[config.mk]
export PLATFORM = asap7
export DESIGN_NAME = operand_fetch
export DESIGN_NICKNAME = d
export VERILOG_FILES = /design/src/rtl/operand_fetch_pkg.sv /design/src/rtl/regfile_8x16.sv /design/src/rtl/operand_fetch.sv
export SDC_FILE = /design/constraint.sdc
export NUM_CORES = 1
export LEC_CHECK = 0
export BUFFER_PORTS_ARGS = -buffer_cell BUFx2_ASAP7_75t_R
export CORE_MARGIN = 1.5
export CORE_UTILIZATION = 45
export CORNER = WC
export CTS_BUF_LIST = BUFx16f_ASAP7_75t_R
export DETAILED_ROUTE_END_ITERATION = 12
export GPL_TIMING_DRIVEN = 0
export PLACE_DENSITY_LB_ADDON = 0.05
export SLEW_MARGIN = 0
export SYNTH_ARGS = -nofsm -noshare
export SYNTH_HDL_FRONTEND = slang
export SYNTH_HIERARCHICAL = 1
export SYNTH_MINIMUM_KEEP_SIZE = 0
export SYNTH_SLANG_ARGS = --single-unit
[constraint.sdc]
# times in ps, capacitances in fF
create_clock -name clk -period 1621 [get_ports clk]
set_input_delay 162.1 -clock clk [delete_from_list [all_inputs] [get_ports clk]]
set_output_delay 162.1 -clock clk [all_outputs]
set_load 1 [all_outputs]
[src/rtl/operand_fetch_pkg.sv]
// Shared definitions for the operand fetch stage and its register file.
//   DATA_W / NREG / REG_AW : operand width, register count, register index width
//   SHIFT_*                : shift codes carried through to the shifter
//   state_t                : operand fetch FSM state encoding
package operand_fetch_pkg;

    localparam int DATA_W = 16;
    localparam int NREG   = 8;
    localparam int REG_AW = 3;

    localparam logic [1:0] SHIFT_NONE = 2'b00;  // pass through
    localparam logic [1:0] SHIFT_LSL  = 2'b01;  // left by 1
    localparam logic [1:0] SHIFT_LSR  = 2'b10;  // logical right by 1
    localparam logic [1:0] SHIFT_ASR  = 2'b11;  // arithmetic right by 1

    typedef enum logic [1:0] {
        ST_IDLE  = 2'd0,
        ST_RD_A  = 2'd1,
        ST_RD_B  = 2'd2,
        ST_VALID = 2'd3
    } state_t;

endpackage

[src/rtl/regfile_8x16.sv]
// 8 x 16 architectural register file with one write port and one read port.
//   clk, reset           : clock, asynchronous active-high clear of every register
//   i_wr_en/num/data     : synchronous write port, takes effect on the rising edge
//   i_rd_num, o_rd_data  : combinational read mux, returns the pre-edge contents
module regfile_8x16
    import operand_fetch_pkg::*;
(
    input  logic              clk,
    input  logic              reset,
    input  logic              i_wr_en,
    input  logic [REG_AW-1:0] i_wr_num,
    input  logic [DATA_W-1:0] i_wr_data,
    input  logic [REG_AW-1:0] i_rd_num,
    output logic [DATA_W-1:0] o_rd_data
);

    logic [DATA_W-1:0] w_regs [NREG];

    // One flop bank per register so each element has a single driver.
    genvar gi;
    generate
        for (gi = 0; gi < NREG; gi++) begin : g_reg
            logic [DATA_W-1:0] r_q;

            always_ff @(posedge clk or posedge reset) begin
                if (reset) begin
                    r_q <= '0;
                end else if (i_wr_en && (i_wr_num == REG_AW'(gi))) begin
                    r_q <= i_wr_data;
                end
            end

            assign w_regs[gi] = r_q;
        end
    endgenerate

    assign o_rd_data = w_regs[i_rd_num];

endmodule

[src/rtl/operand_fetch.sv]
// Operand fetch stage feeding the shifter (operand B) and ALU (operand A).
// A request (rn, rm, shift) is read through the single register-file read
// port over two cycles, latched, and offered downstream with valid/ready.
//   clk, reset                    : clock, asynchronous active-high reset
//   req_valid/ready, req_rn/rm/shift : request handshake and register indices
//   wr_en/num/data                : register writeback, never stalls
//   out_valid/ready, out_a/b/shift   : latched operands and shift code
module operand_fetch
    import operand_fetch_pkg::*;
(
    input  logic              clk,
    input  logic              reset,
    input  logic              req_valid,
    output logic              req_ready,
    input  logic [REG_AW-1:0] req_rn,
    input  logic [REG_AW-1:0] req_rm,
    input  logic [1:0]        req_shift,
    input  logic              wr_en,
    input  logic [REG_AW-1:0] wr_num,
    input  logic [DATA_W-1:0] wr_data,
    output logic              out_valid,
    input  logic              out_ready,
    output logic [DATA_W-1:0] out_a,
    output logic [DATA_W-1:0] out_b,
    output logic [1:0]        out_shift
);

    state_t            r_state;
    state_t            w_state_next;
    logic [REG_AW-1:0] r_rn;
    logic [REG_AW-1:0] r_rm;
    logic [1:0]        r_shift;
    logic [DATA_W-1:0] r_a;
    logic [DATA_W-1:0] r_b;
    logic [1:0]        r_out_shift;

    logic              w_req_ready;
    logic              w_out_valid;
    logic              w_latch_a;
    logic              w_latch_b;
    logic              w_accept;
    logic [REG_AW-1:0] w_rd_num;
    logic [DATA_W-1:0] w_rd_data;
    logic [DATA_W-1:0] w_rd_value;

    regfile_8x16 u_regfile (
        .clk       (clk),
        .reset     (reset),
        .i_wr_en   (wr_en),
        .i_wr_num  (wr_num),
        .i_wr_data (wr_data),
        .i_rd_num  (w_rd_num),
        .o_rd_data (w_rd_data)
    );

    always_ff @(posedge clk or posedge reset) begin
        if (reset) begin
            r_state <= ST_IDLE;
        end else begin
            r_state <= w_state_next;
        end
    end

    always_comb begin
        w_state_next = r_state;
        w_req_ready  = 1'b0;
        w_out_valid  = 1'b0;
        w_latch_a    = 1'b0;
        w_latch_b    = 1'b0;
        case (r_state)
            ST_IDLE: begin
                w_req_ready = 1'b1;
                if (req_valid) begin
                    w_state_next = ST_RD_A;
                end
            end
            ST_RD_A: begin
                w_latch_a    = 1'b1;
                w_state_next = ST_RD_B;
            end
            ST_RD_B: begin
                w_latch_b    = 1'b1;
                w_state_next = ST_VALID;
            end
            ST_VALID: begin
                w_out_valid = 1'b1;
                // Consuming the result frees the stage, so a new request can
                // be taken on the same edge.
                if (out_ready) begin
                    w_req_ready  = 1'b1;
                    w_state_next = req_valid ? ST_RD_A : ST_IDLE;
                end
            end
            default: begin
                w_state_next = ST_IDLE;
            end
        endcase
    end

    assign w_accept = w_req_ready && req_valid;

    // The read port serves rn in RD_A and rm in RD_B.
    assign w_rd_num = (r_state == ST_RD_B) ? r_rm : r_rn;

    // A write landing on the same edge as the operand latch must win over
    // the register contents, which still hold the old value this cycle.
    assign w_rd_value = (wr_en && (wr_num == w_rd_num)) ? wr_data : w_rd_data;

    always_ff @(posedge clk or posedge reset) begin
        if (reset) begin
            r_rn        <= '0;
            r_rm        <= '0;
            r_shift     <= '0;
            r_a         <= '0;
            r_b         <= '0;
            r_out_shift <= '0;
        end else begin
            if (w_accept) begin
                r_rn    <= req_rn;
                r_rm    <= req_rm;
                r_shift <= req_shift;
            end
            if (w_latch_a) begin
                r_a <= w_rd_value;
            end
            if (w_latch_b) begin
                r_b         <= w_rd_value;
                r_out_shift <= r_shift;
            end
        end
    end

    assign req_ready = w_req_ready;
    assign out_valid = w_out_valid;
    assign out_a     = r_a;
    assign out_b     = r_b;
    assign out_shift = r_out_shift;

endmodule

## Word level (Yosys, flattened, before mapping)

Cells that the tools add are included.

- Register bits after elaboration: 172
- Word-level logic and storage cells: 57
- Output and inout bits: 36

- $lt $le $gt $ge: 1
- Bitwise gates (word level): 1
- Reductions and logical operators: 13
- Equality and inequality tests: 13
- Muxes and demuxes: 14

Operators by type and width:

| cell | count |
|---|---|
| 16-bit binary-select mux with 3-bit select | 1 |
| 16-bit 2-to-1 mux | 3 |
| 3-bit == test (second input constant) | 4 |
| 1-bit logical AND | 10 |
| 2-bit one-hot mux with 4 select lines | 1 |
| 3-bit by 2-bit == test with 1-bit output (second input constant) | 2 |
| 1-bit 2-to-1 mux | 5 |
| 2-bit == test (second input constant) | 2 |
| 4-bit >= comparator (second input constant) | 1 |
| 2-bit 2-to-1 mux | 2 |
| 2-bit != test (second input constant) | 2 |
| 3-bit inverter with 4-bit output | 1 |
| 3-bit by 1-bit == test with 1-bit output (second input constant) | 1 |
| 3-bit == test | 1 |
| 3-bit logical NOT | 1 |
| 3-bit 2-to-1 mux | 1 |
| 2-bit by 1-bit == test with 1-bit output (second input constant) | 1 |
| 2-bit logical NOT | 1 |
| 1-bit one-hot mux with 2 select lines | 1 |
| 2-bit AND reduction | 1 |

## Longest topological paths before layout

Gate-level depths: netlist (run 1).

- Depth in word-level cells: 7
- Mapped depth: 14
- Gate-level depth less buffers: 9

## By module

The synthesis (run 1) kept the hierarchy.

Modules (own cells, without submodules):

| module | area each (um2) | times used | cells each |
|---|---|---|---|
| regfile_8x16 | 96.651 | 1 | 655 |
| operand_fetch | 40.547 | 1 | 302 |

## Worst setup path before layout (run 1)

No wires, ideal clock.

- Kind: register to register
- Start point: reg r_state[1]
- End point: reg r_a[6] (netlist: out_a[6])
- Required time: 1609.8 ps
- Setup slack: 962.5 ps
- Arrival time: 647.4 ps
- Cell stages (with the launch flop): 14
- Clock period less this slack: 658.5 ps
- Library setup time: 11.2 ps
- Cell sequence: DFFASRHQNx1 BUFx3 INVx3 BUFx2 AND2x2 BUFx2 OA21x2 NOR2x2 BUFx2 OA211x2 OR4x1 OR3x1 OA211x2 BUFx2

- Cells in the longest elaborated chain, start to end: 7

Ends and longest elaborated chain:

| item | line | source |
|---|---|---|
| start, declared | operand_fetch.sv:28 | `state_t r_state;` |
| start signal, assigned | operand_fetch.sv:60 | `r_state <= w_state_next;` |
| 2-bit == test | operand_fetch.sv:103 | `assign w_rd_num = (r_state == ST_RD_B) ? r_rm : r_rn;` |
| 3-bit 2-to-1 mux | operand_fetch.sv:103 |  |
| net w_rd_num[2] | operand_fetch.sv:42 | `logic [REG_AW-1:0] w_rd_num;` |
| 3-bit inverter with 4-bit output (not written as such) | regfile_8x16.sv:37 | `assign o_rd_data = w_regs[i_rd_num];` |
| 16-bit binary-select mux with 3-bit select | regfile_8x16.sv:37 |  |
| 16-bit 2-to-1 mux (not written as such) (2 in series) | regfile_8x16.sv:37 |  |
| net w_rd_data[6] | operand_fetch.sv:43 | `logic [DATA_W-1:0] w_rd_data;` |
| 16-bit 2-to-1 mux | operand_fetch.sv:107 | `assign w_rd_value = (wr_en && (wr_num == w_rd_num)) ? wr_data : w_rd_data;` |
| end signal, assigned | operand_fetch.sv:124 | `r_a <= w_rd_value;` |
| end, declared | operand_fetch.sv:33 | `logic [DATA_W-1:0] r_a;` |

The timed path passes the listed nets, and every way through them passes these cells. The select of a mux whose other input is x is not followed.
A chain may end at the register's enable or synchronous reset.

## Worst setup path in the final report (run 1)

- Start point: reg r_state[1]
- End point: reg r_a[8] (netlist: out_a[8])

The elaborated chain is that of the path after synthesis.

==> results.toml, run 1 <==
[outcome]
outcome = "finished, final reports clean"

[global_route]
grt_first_pass_wirelength_um = 5170
grt_usage_pct = 10.4
grt_max_degree = 39
grt_overflow_total = 0
grt_pass1_vias = 8450

[floorplanning]
die_x_um = 20.5
start_util_pct = 45.5
fp.dieH_um = 20.5
core_um2 = 301
die-area_um2 = 419
io_pins = 68
rows = 64

[sta]
tightestPinTransition_ps = 117
setup_viol = 0
period_needed_ps = 780
maxSlewViolCount = 0
grt_setup_unrepaired = "no"
skew_ps = 9.20
finalCritPeriodShare_pct = 48.1
slew-limit-headroom_pct = 63.3
fmax_ghz = 1.28
finalSetupTns_ps = 0
hold_violations = 0

[layout]
fill_cells = 1733
syn_to_final_growth_pct = 18.2
stdcell_area_um2 = 162
final_common_cell = "NAND2x1"
drive_above_1_share_pct = 37.3
final_cell_mix = "NAND2x1, DFFASRHQNx1, TIEHIx1, OA21x2, INVx1"
n_antenna_cell = 0
nets = 1250

[route]
via_per_inst = 7.45
drc = 0
final_antenna_net_count = 0
drt_first_pass_iters = 4
vias = 10100
drt-total-wl_um = 3580
drt_iter0_markers = 298
wl_per_cell_um = 2.63

[synth]
synth_top_area_share_pct = 47.5
synthTopCellsByArea = "DFFASRHQNx1, NAND2x1, OA21x2, OA211x2, INVx1"
syn_area_per_cell_um2 = 0.143
synth_top_cell_by_area = "DFFASRHQNx1"
seq_area_frac_synth_pct = 47.5
synth_area_um2 = 137
synthCells = 957
synth_cell_type_count = 28
yosys_warnings = 33
synth_seq_cells = 172

[worst_setup_path]
end_kind = "flop"
cp_max_fo = 10
cp-start-kind = "flop"
worstPathArrival_ps = 854
r2r_cells = 13
worstReg2RegStart = "r_state[1]"
timing.rr.end = "out_a[8]"
worst-setup-path-type = "flop to flop"
critPathLaunch = "r_state[1]"
r2r_setup_slack_ps = 841
required_ps = 1695

[cts]
cts_max_level = 4
clk_latency_ps = 87
post_cts_resized = 0
cts_made_buffers = 17
cts_hold_buf = 0
cts_max_path_buffers = 2
clk_root_buffer_cell = "BUFx16f"
cts.clk_slew.worst_paths_ps = 21
cts_setup_buffers = 0
tritoncts = "built"
cts.sinks = 172

[placed_design]
place_hpwl_um = 2590
placed_cell_area_um2 = 155
io_buffer_count = 67
gp_congestion = 0.581

[power]
ir_worst_vdd_mv = 1.15
p_sw_w = 0.000194
p_per_area_nw_per_um2 = 3310
swShare_pct = 36.2
pwr-share-comb_pct = 52.9
p_leak_nw = 1550
pwr-share-seq_pct = 27.6
power_frac_clock_pct = 19.5
internal-power_w = 0.000341

[min_path]
worstHoldStart = "u_regfile/g_reg[0].r_q[3]"
hold_path.class = "flop to flop"
whs_endpoint = "u_regfile/g_reg[0].r_q[3]"
hold_path_depth = 2

[job]
cap_violations = 0
-- power by group through the flow --
stage          logic, W  clock network, W  registers, W
2_1_floorplan  0.000228                 0      0.000149
3_3_place_gp   0.000280                 0      0.000151
3_5_place_dp   0.000282                 0      0.000149
4_1_cts        0.000283          0.000106      0.000148
5_1_grt        0.000295          0.000110      0.000149
6_report       0.000284          0.000105      0.000148
-- through the flow --
step | total power, W | util, % | hold slack (ps) | worst slack (ps) | instances
after floorplan | 0.000376 | - | 99.7 | 851 | 1127
after global placement | 0.000431 | 50.8 | 102 | 607 | 1322
after detailed placement | 0.000432 | 51.3 | 102 | 856 | 1327
after CTS | 0.000537 | 53.8 | 103 | 846 | 1359
after global routing | 0.000554 | 53.8 | 106 | 827 | 1359
final | 0.000537 | 53.8 | 103 | 841 | 1359
-- kinds of logic (layout without fill, tap and decap cells) --
| family | count (synthesis) | after routing | synth area share, % |
|---|---|---|---|
| AO/OA/AOI/OAI | 275 | 275 | 21.5 |
| buffers and inverters | 204 | 308 | 10.8 |
| flip-flops | 172 | 172 | 47.5 |
| other | 2 | 172 | 0.0638 |
| AND/OR/NAND/NOR | 304 | 304 | 20.1 |
-- state kept, by name (all words and copies together) (netlist names) --
register         cells
r_rm                 3
r_shift              2
r_rn                 3
u_regfile/g.r_q    128
out_shift            2
out_a               16
r_state              2
out_b               16
-- how the worst max path moves through the flow --
| stage | to | slack (ps) |
|---|---|---|
| after detailed placement | out_a[7] | 856 |
| after floorplan | u_regfile/g_reg[0].r_q[0] | 851 |
| after CTS | out_a[7] | 846 |
| after global routing | out_a[6] | 827 |
| after global placement | u_regfile/g_reg[0].r_q[14] | 607 |
| final | out_a[8] | 841 |
-- per-layer routing --
layer  GRT usage, %  vias to the layer above  wire [um]
M5             1.70                        2         74
M7            0.191                        -          7
M3             19.6                      636       1670
M6           0.0302                        2          1
M4             2.78                       74        347
M1                -                     3550          -
M2             26.7                     5863       1480
-- cells in the mapped netlist (all sizes together) --
library cell  number
NAND2            206
OR2                1
AND4               4
OAI21              1
OA33              10
BUF               90
AO21              22
AND5               1
OR5                6
OA211             90
OR3               56
OR4               21
TIEHI              2
AND3               2
NOR2               4
DFFASRHQN        172
AND2               3
OA21             152
INV              114
-- final cells by class --
type,instances,area [um2],share of cell area [%]
inverters,114,5.16,3.18
repair buffers,72,6.25,3.86
clock buffers,17,5.45,3.36
clock inverters,15,2.04,1.26
multi-input cells,579,57.1,35.2
tie cells,172,7.52,4.64
flip-flops and latches,172,65.2,40.2
well taps,128,3.73,2.30
plain buffers,90,9.71,5.99
-- worst max-delay path, cell delays in order (launching register included) --
cell	delay, ps
DFFASRHQNx1	84
BUFx3	47
INVx3	27
BUFx2	56
AND2x2	45
BUFx2	56
OA21x2	68
NOR2x2	34
BUFx2	53
OA211x2	68
OR4x1	82
OR3x1	53
OA211x2	59
BUFx6f	27
Note: power is estimated with default switching activity, not from simulation.
==> inputs of run 2 (changes only) <==
==> constraint.sdc (replaced) <==
# times in ps, capacitances in fF
create_clock -name clk -period 720 [get_ports clk]
set_input_delay 72 -clock clk [delete_from_list [all_inputs] [get_ports clk]]
set_output_delay 72 -clock clk [all_outputs]
set_load 1 [all_outputs]
==> run 2 against run 1 <==
Total power grew 120%. Die area unchanged. Cell area about the same. Critical path depth is the same. Non-clock buffer count fell by 3. Clock skew rose by 0.16 ps. Core utilization hardly changed. Critical endpoint unchanged.
==> results.toml, run 2 (synthesized netlist as in run 1, its figures left out) <==
[cts]
cts_made_buffers = 17
cts.sinks = 172
tritoncts = "built"
cts.clk_slew.worst_paths_ps = 19
cts_max_level = 4
clk_latency_ps = 87
cts_hold_buf = 0
cts_max_path_buffers = 2
clk_root_buffer_cell = "BUFx16f"

[layout]
drive_above_1_share_pct = 37.1
seqCellArea_um2 = 65.2
fin_util_pct = 53.8
fill_cells = 1730
stdcell_area_um2 = 162
final_common_cell = "NAND2x1"
finalNonFillerCells = 1356
multi_input_area_um2 = 57.1
top_register = "u_regfile/g.r_q"
syn_to_final_growth_pct = 18.1
largest_reg_flops = 128
final_cell_mix = "NAND2x1, DFFASRHQNx1, TIEHIx1, OA21x2, INVx1"
n_antenna_cell = 0
nets = 1247

[worst_setup_path]
critPathLaunch = "r_state[0]"
required_ps = 794
worst-path-stages = 13
timing.rr.end = "out_a[8]"
max_stage_delay_ps = 92
path_common_cell = "BUFx6f"
endpoint = "out_a[8]"
critPathBufInv = 6
r2r_cells = 13
cp_max_fo = 10
r2r_setup_slack_ps = 8
critPathSlowestCell = "DFFASRHQNx1"
worst-setup-path-type = "flop to flop"
end_kind = "flop"
cp-start-kind = "flop"
crit_family = "buffers and inverters"
worstReg2RegStart = "r_state[0]"
worstPathArrival_ps = 786
path_cells = "BUFx6f, BUFx3, AND2x2, BUFx3, OA21x2, BUFx2, AND2x4, BUFx6f, OA211x2, OR4x1, OR3x1, OA211x2, BUFx6f"

[min_path]
hold_path.class = "input port to asynchronous set/reset pin"

[route]
drt-total-wl_um = 3580
drt_first_pass_iters = 4
vias = 10100
wl_per_cell_um = 2.64
drt_iter0_markers = 272
final_antenna_net_count = 0
via_per_inst = 7.43
drc = 0

[floorplanning]
core_um2 = 301
start_util_pct = 45.5
io_pins = 68
fp.dieH_um = 20.5
rows = 64
die_x_um = 20.5
die-area_um2 = 419

[global_route]
grt_first_pass_wirelength_um = 5170
grtUsagem3_pct = 19.6
grt_pass1_vias = 8442
use_m4_pct = 2.78
busiest_layer = "M2"
grtUsagem2_pct = 26.7
grt_usage_pct = 10.4
grt_overflow_total = 0
grt_max_degree = 39

[power]
ir_worst_vdd_mv = 2.63
swShare_pct = 36.2
power_w = 0.00121
power_frac_clock_pct = 19.6
p_per_area_nw_per_um2 = 7450
pwr-share-comb_pct = 52.8
p_sw_w = 0.000437
p_leak_nw = 1550
pwr-share-seq_pct = 27.6
internal-power_w = 0.000769

[sta]
hold_violations = 0
period_needed_ps = 712
slew-limit-headroom_pct = 63.3
tightestPinTransition_ps = 118
maxSlewViolCount = 0
grt_setup_unrepaired = "no"
fmax_ghz = 1.40
skew_ps = 9.36
setup_viol = 0
finalCritPeriodShare_pct = 98.9
finalSetupTns_ps = 0

[placed_design]
place_hpwl_um = 2590
placed_cell_area_um2 = 155
gp_congestion = 0.581
dpl.cell_count = 1327
io_buffer_count = 67

[outcome]
outcome = "finished, final reports clean"

[job]
cap_violations = 0
## run 2: cell types whose count changed in the layout (fill, tap and decap cells not counted), sizes merged
cell,delta
BUF,-3
## run 2: through the flow
step / hold slack (ps) / worst slack, ps
floorplan: 86.8 / 40.1
global placement: 102 / -204
detailed placement: 102 / -44.6
CTS: 13.5 / 0.0850
global route: 17.7 / 0.205
finish: 18.0 / 8.01
## run 2: worst min-delay path by stage
stage | slack [ps] | start | end
2_1_floorplan | 87 | req_rm[0] | r_rm[0]
3_3_place_gp | 102 | u_regfile/g_reg[0].r_q[8] | u_regfile/g_reg[0].r_q[8]
3_5_place_dp | 102 | u_regfile/g_reg[0].r_q[4] | u_regfile/g_reg[0].r_q[4]
4_1_cts | 13 | reset | out_b[0]
5_1_grt | 18 | reset | out_a[0]
6_report | 18 | reset | out_a[0]
## run 2: routing by layer
| metal | share of wire (%) | wire (um) | vias up |
|---|---|---|---|
| M1 | - | - | 3544 |
| M2 | 41 | 1470 | 5785 |
| M3 | 47 | 1670 | 665 |
| M4 | 9.9 | 354 | 75 |
| M5 | 1.9 | 69 | 2 |
| M6 | 0.028 | 1 | 2 |
| M7 | 0.20 | 7 | - |
## run 2: power by group through the flow
| stage | Sequential (W) | Clock [W] | Combinational (W) |
|---|---|---|---|
| global route | 0.000336 | 0.000246 | 0.000663 |
| global placement | 0.000339 | 0 | 0.000630 |
| floorplan | 0.000334 | 0 | 0.000511 |
| CTS | 0.000333 | 0.000239 | 0.000636 |
| detailed placement | 0.000336 | 0 | 0.000634 |
| finish | 0.000333 | 0.000236 | 0.000638 |
## run 2: layout make-up
class	count	share of cell area (%)
clock inverters	15	1.26
well taps	128	2.30
flip-flops and latches	172	40.2
plain buffers	86	5.85
clock buffers	17	3.37
tie cells	172	4.64
inverters	114	3.20
repair buffers	73	3.90
multi-input cells	579	35.2
## run 2: repair_timing
item	CTS	global route
hold endpoints to repair	0	0
endpoints found under the setup margin	27	15
pin swaps	1	2
resized for setup	2	4
cloned	0	0
setup buffers	1	0
## run 2: worst reg2reg max path, stage delays in order, from the launching register on
cell	delay, ps
DFFASRHQNx1	92
BUFx6f	42
BUFx3	43
AND2x2	42
BUFx3	44
OA21x2	64
BUFx2	42
AND2x4	33
BUFx6f	33
OA211x2	54
OR4x1	74
OR3x1	54
OA211x2	59
BUFx6f	27
==> inputs of run 3 (changes only) <==
--- a/config.mk
+++ b/config.mk
@@ -13,6 +13,7 @@
 export DETAILED_ROUTE_END_ITERATION = 12
 export GPL_TIMING_DRIVEN = 0
 export PLACE_DENSITY_LB_ADDON = 0.05
+export REMOVE_ABC_BUFFERS = 1
 export SLEW_MARGIN = 0
 export SYNTH_ARGS = -nofsm -noshare
 export SYNTH_HDL_FRONTEND = slang
==> run 3 against run 2 <==
Fmax is 1.8% higher. Worst hold slack better by 4.9 ps. Clock-buffer cell count stayed put. Sequential share of layout area increased by 0.69 points. Register-to-register slack better by 12 ps. Highest routed layer is now M5. Routed wire length fell by 7.9%. Critical endpoint is now out_a[14]. Non-clock buffer count is 40 lower. Final cell count down 2.9%. Clock power shrank 4%. Cell area down 1.7%. Sequential cell count stayed put.
==> results.toml, run 3 (synthesized netlist as in run 1, its figures left out) <==
[outcome]
outcome = "finished, final reports clean"

[cts]
clk_latency_ps = 84
cts_max_path_buffers = 2
cts.sinks = 172
cts.clk_slew.worst_paths_ps = 19
cts_max_level = 4
clk_root_buffer_cell = "BUFx16f"
tritoncts = "built"
cts_made_buffers = 17

[placed_design]
gp_congestion = 0.534
io_buffer_count = 67
place_hpwl_um = 2140

[layout]
nets = 1208
final_cell_mix = "NAND2x1, DFFASRHQNx1, TIEHIx1, OA21x2, INVx1"
fill_cells = 1704
top_register = "u_regfile/g.r_q"
syn_to_final_growth_pct = 16.1
final_common_cell = "NAND2x1"
largest_reg_flops = 128
seqCellArea_um2 = 65.2
drive_above_1_share_pct = 34.9
n_antenna_cell = 0
multi_input_area_um2 = 57.3

[floorplanning]
fp.dieH_um = 20.5
core_um2 = 301
start_util_pct = 45.5
io_pins = 68
die-area_um2 = 419
die_x_um = 20.5
rows = 64

[worst_setup_path]
cp_max_fo = 26
required_ps = 789
worst-setup-path-type = "flop to flop"
worstPathArrival_ps = 769
critPathLaunch = "r_state[1]"
end_kind = "flop"
cp-start-kind = "flop"
worstReg2RegStart = "r_state[1]"

[min_path]
worstHoldStart = "req_rm[1]"
hold_path.class = "input port to flop"

[route]
drc = 0
via_per_inst = 7.37
wl_per_cell_um = 2.50
drt_first_pass_iters = 6
final_antenna_net_count = 0
drt_iter0_markers = 209
vias = 9695
drt-total-wl_um = 3300

[power]
p_leak_nw = 1530
power_w = 0.00111
ir_worst_vdd_mv = 3.59
p_per_area_nw_per_um2 = 6960

[sta]
finalSetupTns_ps = 0
tightestPinTransition_ps = 283
finalCritPeriodShare_pct = 97.2
setup_viol = 0
grt_setup_unrepaired = "no"
hold_violations = 0
skew_ps = 7.70
maxSlewViolCount = 0
fmax_ghz = 1.43
period_needed_ps = 700
slew-limit-headroom_pct = 11.6

[global_route]
grt_max_degree = 36
grt_overflow_total = 0
grt_pass1_vias = 8477
grt_first_pass_wirelength_um = 4910
grt_usage_pct = 9.60

[job]
cap_violations = 0
[run 3: changes by cell type in the layout (fill, tap and decap cells not counted), moves of 4 or more]
cell / change
BUFx2: -27
BUFx3: -21
BUFx6f: +8
INVx4: +5
BUFx4f: -4
INVx5: -4
[run 3: timing repair]
action	in CTS	in global routing
pin swaps	2	1
setup endpoints to repair	32	7
endpoints found under the hold margin	1	0
setup buffers	2	1
cloned	1	0
gates resized for setup	6	2
hold buffers	1	0
[run 3: cell type report]
| class | instances | area share [%] |
|---|---|---|
| clock buffer | 17 | 3.42 |
| inverter | 114 | 3.41 |
| multi-input combinational | 580 | 36.0 |
| tie | 172 | 4.72 |
| timing repair buffer | 119 | 8.54 |
| tap | 128 | 2.34 |
| clock inverter | 14 | 0.641 |
| sequential | 172 | 40.9 |
[run 3: per-stage QoR]
stage               std cells  worst slack (ps)  instance area [um2]  util [%]  hold WS (ps)
global route             1316              3.61                  159      52.9          18.2
floorplan                1037              -266                  135         -          86.8
CTS                      1315              4.43                  159      52.8          17.1
finish                   1316              20.3                  159      52.9          22.9
global placement         1232              -515                  144      47.6           102
detailed placement       1280              -218                  152      50.4          95.2
[run 3: worst max-delay path, cell delays in order, from the launching register on]
cell and delay [ps]:
DFFASRHQNx1 104, BUFx6f 40, BUFx6f 35, CKINVDCx10 30, AND2x6 52, OA21x2 42
BUFx10 39, BUFx12 46, BUFx10 43, NAND2x1 14, OA211x2 55, OR4x1 68
OR3x1 45, OA211x2 56
[run 3: metal layers]
layer / vias up / share of wire [%] / routed length, um / global-route usage, %
M1: 3466 / - / - / -
M2: 5642 / 41 / 1360 / 23.5
M3: 522 / 48 / 1580 / 18.7
M4: 65 / 8.5 / 281 / 2.71
M5: 0 / 2.3 / 75 / 2.15
M6: 0 / 0 / 0 / 0
M7: - / 0 / 0 / 0
[run 3: power by group]
group	switching, W	internal [W]
logic	0.000265	0.000282
registers	0.0000357	0.000298
clock network	0.0000944	0.000132
[run 3: final timing paths]
kind                                               to  slack, ps  depth (start not counted)
setup / recovery                            out_a[14]         20                         13
hold / removal                                r_rm[1]         23                          2
setup reg to reg                            out_a[14]         20                         13
hold reg to reg            u_regfile/g_reg[4].r_q[12]        103                          2
max in group asynchronous   u_regfile/g_reg[6].r_q[5]        460                          7
min in group asynchronous   u_regfile/g_reg[7].r_q[1]         33                          3
